==> src/rtl/sigmoid_grad_if.sv <==
// rtl/sigmoid_grad_if.sv - stream/control bundle for the sigmoid backward-pass pipeline
interface sigmoid_grad_if #(
   parameter int WIDTH = 32
) ();
   logic             en;
   logic             valid_in;
   logic [WIDTH-1:0] a;
   logic [WIDTH-1:0] g;
   logic [WIDTH-1:0] y;
   logic             valid_out;
   logic [15:0]      sample_cnt;

   modport master (
      output en, valid_in, a, g,
      input  y, valid_out, sample_cnt
   );

   modport slave (
      input  en, valid_in, a, g,
      output y, valid_out, sample_cnt
   );
endinterface

==> src/rtl/sigmoid_grad.sv <==
// rtl/sigmoid_grad.sv - 3-stage Q8.24 sigmoid gradient d = g*y*(1-y)
// SIGMOID_GRAD_ROUND_EN selects round-half-up at both shifts; default truncates.
module sigmoid_grad #(
   parameter int WIDTH = 32,
   parameter int FL    = 24
) (
   input  logic          clk,
   input  logic          rst,
   sigmoid_grad_if.slave bus
);
   localparam logic [WIDTH-1:0]   ONE = {{(WIDTH-1){1'b0}}, 1'b1} << FL;
`ifdef SIGMOID_GRAD_ROUND_EN
   localparam logic [2*WIDTH-1:0] RND = {{(2*WIDTH-1){1'b0}}, 1'b1} << (FL-1);
`else
   localparam logic [2*WIDTH-1:0] RND = '0;
`endif

   logic [WIDTH-1:0]   ya_q, om_q, g1_q, p_q, g2_q, y_q;
   logic               v1_q, v2_q, vout_q;
   logic [15:0]        cnt_q;
   logic [WIDTH-1:0]   ya_d;
   logic [2*WIDTH-1:0] prod2, prod3;
   logic               unused_bits;

   // Negative inputs clamp to 0; anything above 1.0 clamps to ONE.
   always_comb begin
      ya_d = bus.a;
      if (bus.a[WIDTH-1])
         ya_d = '0;
      else if (bus.a > ONE)
         ya_d = ONE;
   end

   assign prod2 = ({{WIDTH{1'b0}}, ya_q} * {{WIDTH{1'b0}}, om_q}) + RND;
   // p is non-negative and far below 2^(WIDTH-1), so zero-extension keeps it positive.
   assign prod3 = ({{WIDTH{g2_q[WIDTH-1]}}, g2_q} * {{WIDTH{1'b0}}, p_q}) + RND;

   assign unused_bits = ^{prod2[2*WIDTH-1:FL+WIDTH], prod2[FL-1:0],
                          prod3[2*WIDTH-1:FL+WIDTH], prod3[FL-1:0]};

   always_ff @(posedge clk or negedge rst) begin
      if (!rst) begin
         ya_q   <= '0;
         om_q   <= '0;
         g1_q   <= '0;
         v1_q   <= 1'b0;
         p_q    <= '0;
         g2_q   <= '0;
         v2_q   <= 1'b0;
         y_q    <= '0;
         vout_q <= 1'b0;
         cnt_q  <= '0;
      end else if (bus.en) begin
         ya_q   <= ya_d;
         om_q   <= ONE - ya_d;
         g1_q   <= bus.g;
         v1_q   <= bus.valid_in;
         p_q    <= prod2[FL+WIDTH-1:FL];
         g2_q   <= g1_q;
         v2_q   <= v1_q;
         y_q    <= prod3[FL+WIDTH-1:FL];
         vout_q <= v2_q;
         if (v2_q)
            cnt_q <= cnt_q + 16'd1;
      end
   end

   assign bus.y          = y_q;
   assign bus.valid_out  = vout_q;
   assign bus.sample_cnt = cnt_q;
endmodule

==> src/flat_wrapper.sv <==
// flat-port wrapper written by rule: the top's interface ports become plain ports
module sigmoid_grad_flat 
#(
   parameter int WIDTH = 32,
   parameter int FL    = 24
)
  (clk, rst, bus_en, bus_valid_in, bus_a, bus_g, bus_y, bus_valid_out, bus_sample_cnt);
  sigmoid_grad_if #(.WIDTH(WIDTH)) bus_i ();
  input  logic clk;
  input  logic rst;
  input wire logic [$bits(bus_i.en)-1:0] bus_en;
  input wire logic [$bits(bus_i.valid_in)-1:0] bus_valid_in;
  input wire logic [$bits(bus_i.a)-1:0] bus_a;
  input wire logic [$bits(bus_i.g)-1:0] bus_g;
  output wire logic [$bits(bus_i.y)-1:0] bus_y;
  output wire logic [$bits(bus_i.valid_out)-1:0] bus_valid_out;
  output wire logic [$bits(bus_i.sample_cnt)-1:0] bus_sample_cnt;
  assign bus_i.en = bus_en;
  assign bus_i.valid_in = bus_valid_in;
  assign bus_i.a = bus_a;
  assign bus_i.g = bus_g;
  assign bus_y = bus_i.y;
  assign bus_valid_out = bus_i.valid_out;
  assign bus_sample_cnt = bus_i.sample_cnt;
  sigmoid_grad #(.WIDTH(WIDTH), .FL(FL)) u_core (.clk(clk), .rst(rst), .bus(bus_i));
endmodule
==> config.mk <==
export PLATFORM = ihp-sg13g2
export DESIGN_NAME = sigmoid_grad_flat
export DESIGN_NICKNAME = d
export VERILOG_FILES = /design/src/rtl/sigmoid_grad_if.sv /design/src/rtl/sigmoid_grad.sv /design/src/flat_wrapper.sv
export SDC_FILE = /design/constraint.sdc
export NUM_CORES = 2
export LEC_CHECK = 0
export ABC_AREA = 1
export ABC_CLOCK_PERIOD_IN_PS = 3800
export BUFFER_PORTS_ARGS = -buffer_cell sg13g2_buf_2
export CAP_MARGIN = 20
export CORE_MARGIN = 22
export CORE_UTILIZATION = 60
export DETAILED_ROUTE_END_ITERATION = 8
export GPL_ROUTABILITY_DRIVEN = 0
export PLACE_DENSITY = 0.79
export SYNTH_ARGS = -nofsm -noshare
export SYNTH_HDL_FRONTEND = slang
export SYNTH_SLANG_ARGS = --single-unit
==> constraint.sdc <==
create_clock -name clk -period 3.8 [get_ports clk]
set_input_delay 0.19 -clock clk [delete_from_list [all_inputs] [get_ports clk]]
set_output_delay 0.19 -clock clk [all_outputs]
set_load 0.01 [all_outputs]
After elaboration in Yosys (flattened, before gate mapping)
Index checks and enable logic that the tools add are counted.
{"block": "totals", "register_bits": 211, "in_bits": 68, "out_inout_bits": 49, "wordCells": 18}
{"block": "op_classes", "n_addsub": 2, "multipliers": 2, "magnitude_cmp": 1, "muxes": 2, "n_reduce_logical": 1}
{"operator": "31-bit 2-to-1 mux", "count": 2}
{"operator": "32-bit by 32-bit multiplier with 56-bit output", "count": 1}
{"operator": "32-bit by 33-bit multiplier with 56-bit output", "count": 1}
{"operator": "32-bit by 25-bit greater-than comparator with 1-bit output, second input constant", "count": 1}
{"operator": "25-bit by 32-bit subtractor with 32-bit output, first input constant", "count": 1}
{"operator": "16-bit by 1-bit adder with 16-bit output, second input constant", "count": 1}
{"operator": "2-bit AND reduction", "count": 1}

Depth between registers and ports, before layout
{"block": "depth", "word_depth": 4, "mapped_depth": 69, "ltp_nobuf": 67}

Worst setup path before layout
Ideal clock, no wire load.
{"block": "synth_timing", "kind": "reg2reg", "start": "reg u_core.p_q[6]", "end": "reg u_core.y_q[31] (netlist: u_core.bus.y[31])", "setup_time_ns": 0.117, "arrival_time_ns": 3.983, "required_ns": 3.683, "path_slack_ns": -0.301, "stages_incl_launch_ff": 44, "n_path_buf": 4, "synth_period_minus_slack_ns": 4.101, "path_cell_list": "dfrbpq_1 -> buf_8 -> buf_16 -> buf_16 -> buf_16 -> nand2_1 -> xnor2_1 -> xnor2_1 -> xnor2_1 -> xor2_1 -> xor2_1 -> xor2_1 -> xor2_1 -> xor2_1 -> xor2_1 -> xor2_1 -> xor2_1 -> xor2_1 -> [8 not listed] -> nor2_1 -> a221oi_1 -> nand2_2 -> nand2_2 -> nand2_2 -> nand2_2 -> nand2_2 -> nand2_2 -> nand2_2 -> nand2_2 -> nand2_2 -> nand2_2 -> nand2_2 -> nand2_2 -> nand2_1 -> nand2_2 -> nand3_1 -> nand2_2"}
{"block": "synth_via", "elab_chain_len": 1}
{"element": "start, declared", "line_no": "sigmoid_grad.sv:18", "source": "logic [WIDTH-1:0] ya_q, om_q, g1_q, p_q, g2_q, y_q;"}
{"element": "start signal, assigned", "line_no": "sigmoid_grad.sv:58", "source": "p_q <= prod2[FL+WIDTH-1:FL];"}
{"element": "32-bit by 33-bit multiplier with 56-bit output", "line_no": "sigmoid_grad.sv:36", "source": "assign prod3 = ({{WIDTH{g2_q[WIDTH-1]}}, g2_q} * {{WIDTH{1'b0}}, p_q}) + RND;"}
{"element": "end signal, assigned", "line_no": "sigmoid_grad.sv:61", "source": "y_q <= prod3[FL+WIDTH-1:FL];"}
{"element": "end, declared", "line_no": "sigmoid_grad.sv:18"}
No other way between the ends.
A chain may end at the register's enable or synchronous reset.

Worst setup path after layout
{"block": "layout_timing", "start": "reg u_core.om_q[4]", "end": "reg u_core.p_q[25]"}
{"block": "layout_via", "elab_chain_len": 1}
{"element": "start, declared", "line_no": "sigmoid_grad.sv:18"}
{"element": "start signal, assigned", "line_no": "sigmoid_grad.sv:55", "source": "om_q <= ONE - ya_d;"}
{"element": "32-bit by 32-bit multiplier with 56-bit output", "line_no": "sigmoid_grad.sv:34", "source": "assign prod2 = ({{WIDTH{1'b0}}, ya_q} * {{WIDTH{1'b0}}, om_q}) + RND;"}
No other way between the ends.

==> results.txt <==
The run finished, with violations left. The checks that failed: fanout limit, setup timing. The cell area that synthesis handed to floorplanning was 0.126 sq mm. Entering global routing, the biggest net connects 17 pins. The initial detailed-routing violation count is 16400. The synthesis-to-layout area growth came out at 34.7%. For this run, the slowest stage of the critical path takes 0.29 ns. After floorplanning, the core was divided into 120 placement rows.

The most numerous cell type found on the critical path is sg13g2_nand2_2. After layout, the worst setup slack is -2.35 ns. The HPWL reported at the end of detailed placement came out at 286000 um. The total clock buffers created by CTS came out at 49. The required arrival time at the worst endpoint came out at 3.99 ns. The chip height is 502 um. The worst clock skew is 0.0466 ns.

The clock period minus worst slack came out at 6.15 ns. The CTS H-tree depth came out at 5. The count of TritonRoute iterations in the first routing pass is 9. Counting flops and latches in the post-synthesis netlist gives 196. The kind of cell with the highest combined delay along the critical path is simple AND/OR/NAND/NOR gates. The effective utilization at floorplan is 60.5%. The instance count of the mapped netlist is 12000. The data arrival time of the critical path is 6.33 ns. The worst hold path belongs to the class in2reg. The sequential element share of the synthesized area is 7.64%. The routed wire length per instance came out at 29.9 um.

The Metal4 layer wire length in the routed design is 156000 um. Dividing the detail-routed via count by the number of cells gives 6.77. The total length of routed Metal3 wires came out at 158000 um.

The final routed wirelength across all metal layers is 515000 um. The reg-to-reg startpoint is u_core.om_q[4]$_DFFE_PN0P_. For this run, the post-layout net count is 17300. The filler cells instantiated in the layout total 6787. Headroom to the max-slew limit came out at 72.7%. The storage element area came out at 0.00969 sq mm. Setup repair after global routing could not meet its margin everywhere. The number of global-route vias before repair came to 93300. The final cell utilization of the core is 81.5%. The area of the die is 0.252 sq mm.

The number of antenna violations at the first check in global routing came out at 2. The area of the multi-input gates came out at 0.102 sq mm. The root buffer cell is sg13g2_buf_16. The total of endpoints with negative setup slack in the final report came out at 58. The wire length of the first global-routing pass came out at 638000 um. The CTS sink count came out at 196. The count of cell types in the netlist came out at 37. The beginning of the worst hold path is bus_g[10]. The slowest cell on the critical path is sg13g2_xnor2_1. The number of routed nets with antenna violations is 0.

The count of input and output buffers is 116. Cells with a size suffix above 1 make up 8.79% of the layout. The floorplan step defined a core boundary enclosing 0.207 sq mm. After detailed routing, the number of remaining DRC violations is 0.

The number of pins with negative max-slew slack in the final report came out at 0. In the final routing, the length of wire on Metal2 measures 193000 um. The max-capacitance violation count is 0. The worst setup path is launched from a flop.

The sum of overflow across all layers after global routing is 0. Together, buffers and inverters on the worst path number 6. The library cells used most frequently in the layout, excluding fill and tap cells, are sg13g2_buf_1, sg13g2_nand2_1, sg13g2_xnor2_1, sg13g2_inv_1, sg13g2_nor2_1. TritonCTS built the clock tree. Measured along the x axis, the die boundary spans 502 um. The number of nets in the synthesized netlist is 12000. The number of warning messages in the yosys log is 1. The largest buffer count on any clock path is 3.

Among all flip-flop cells after synthesis, the most frequent one is sg13g2_dfrbpq_1. Clock-pin slew was measured on the worst setup and hold paths at 0.03 ns. The start-to-end type of the worst setup path is reg2reg. In the finished design, the share of the clock period the worst path needs comes to 162%. The worst setup path is captured at a flop. Leaving out fill and tap cells, the most frequent cell in the layout is sg13g2_buf_1. The number of I/O pins is 117.

The max-fanout violation count was 1. The post-synthesis average cell area came out at 10.5 sq um. Global routing consumed, over all layers together, 20.8% of the routing resources. The number of hold violations in the final report came out at 0.

The maximum clock frequency is 0.163 GHz. Detailed routing inserted a total of 116000 vias. The slew at the pin closest to its max-slew limit is 0.684 ns. The clock latency at the later pin of the worst-skew pair is 0.36 ns. The timing startpoint of the critical path is u_core.om_q[4]$_DFFE_PN0P_. The maximum fanout encountered on the critical timing path is 7.

The tapcell count is 0.
==> area by class of cell <==
class | count | share of cell area (%)
Antenna cell | 1 | 0.00322
Clock inverter | 4 | 0.0129
Timing Repair Buffer | 5721 | 28.3
Sequential cell | 196 | 5.73
Clock buffer | 52 | 1.33
Multi-Input combinational cell | 9956 | 60.5
Inverter | 1259 | 4.11
==> registers in the layout, indices dropped and copies added, names as in the netlist <==
| register | count |
|---|---|
| u_core.bus.y | 32 |
| u_core.g1_q | 32 |
| u_core.g2_q | 32 |
| u_core.p_q | 32 |
| u_core.om_q | 25 |
| u_core.ya_q | 24 |
| u_core.bus.sample_cnt | 16 |
| u_core.bus.valid_out | 1 |
| u_core.v1_q | 1 |
| u_core.v2_q | 1 |
==> timing repair <==
item / 4_1_cts / 5_1_grt
hold buffers: 29 / 9
resized for setup: 190 / 433
pin swaps: 348 / 720
setup endpoints to repair: 56 / 61
setup buffers: 471 / 514
endpoints found under the hold margin: 29 / 10
==> cell families after synthesis <==
logic type / share of synthesized area [%]
AOI/OAI and AO/OA: 11.9
xor gates and xnor gates: 32.5
buffers and inverters: 12.3
DFF: 7.64
muxes: 0.202
and+or+nand+nor: 35.5
==> cell usage after synthesis (105+ instances only) <==
master / instances / area share, %
sg13g2_a21o_1: 218 / 2.2
sg13g2_a21oi_1: 864 / 6.2
sg13g2_and2_1: 263 / 1.9
sg13g2_buf_1: 171 / 0.99
sg13g2_buf_2: 120 / 0.87
sg13g2_buf_4: 105 / 1.2
sg13g2_dfrbpq_1: 196 / 7.6
sg13g2_inv_1: 1234 / 5.3
sg13g2_nand2_1: 2583 / 15
sg13g2_nand2_2: 232 / 2.0
sg13g2_nand2b_1: 375 / 2.7
sg13g2_nand3_1: 370 / 2.7
sg13g2_nor2_1: 1237 / 7.1
sg13g2_nor2b_1: 279 / 2.0
sg13g2_o21ai_1: 382 / 2.8
sg13g2_or2_1: 105 / 0.76
sg13g2_xnor2_1: 1657 / 19
sg13g2_xor2_1: 1154 / 13
==> per-layer routing <==
layer   global-route usage (%)  part of all wire (%)  vias to the layer above
Metal1                       -                     -                    47000
Metal2                    52.7                    37                    49600
Metal3                    24.9                    31                    17700
Metal4                    9.50                    30                     2014
Metal5                  0.0765                   1.6                        -
==> per-stage QoR <==
stage | setup WS (ns) | hold slack (ns) | setup TNS (ns) | area (sq um) | instances
floorplan | -0.258 | 0.268 | -1.72 | 126000 | 12000
global placement | -0.727 | 0.269 | -18.15 | 157000 | 16200
detailed placement | -0.957 | 0.275 | -32.45 | 157000 | 16200
CTS | -0.881 | 0.000550 | -28.38 | 164000 | 16700
global route | -2.38 | -0.00878 | -100.78 | 169000 | 17200
finish | -2.35 | 0.0782 | -97.35 | 169000 | 17200
==> final timing paths <==
path                                                    endpoint  slack [ns]  cells after the start
max                                   u_core.p_q[25]$_DFFE_PN0P_       -2.35                     53
min                                  u_core.g1_q[10]$_DFFE_PN0P_        0.08                      3
max reg2reg                           u_core.p_q[25]$_DFFE_PN0P_       -2.35                     53
min reg2reg                u_core.bus.sample_cnt[15]$_DFFE_PN0P_        0.28                      1
max in group asynchronous             u_core.g1_q[3]$_DFFE_PN0P_        2.38                      5
min in group asynchronous   u_core.bus.sample_cnt[3]$_DFFE_PN0P_        0.37                      2
==> worst reg2reg max path, delay by kind of cell (launching register included) <==
kind            cells  stage delay, ns
simple gates       35            2.61
xor+xnor           10            2.22
buf+inv             6            0.69
flops               1            0.25
compound gates      2            0.23
Power is left out: the tool's default activity adds up to more than one toggle a clock period on the data nets, which glitch-free logic cannot reach.
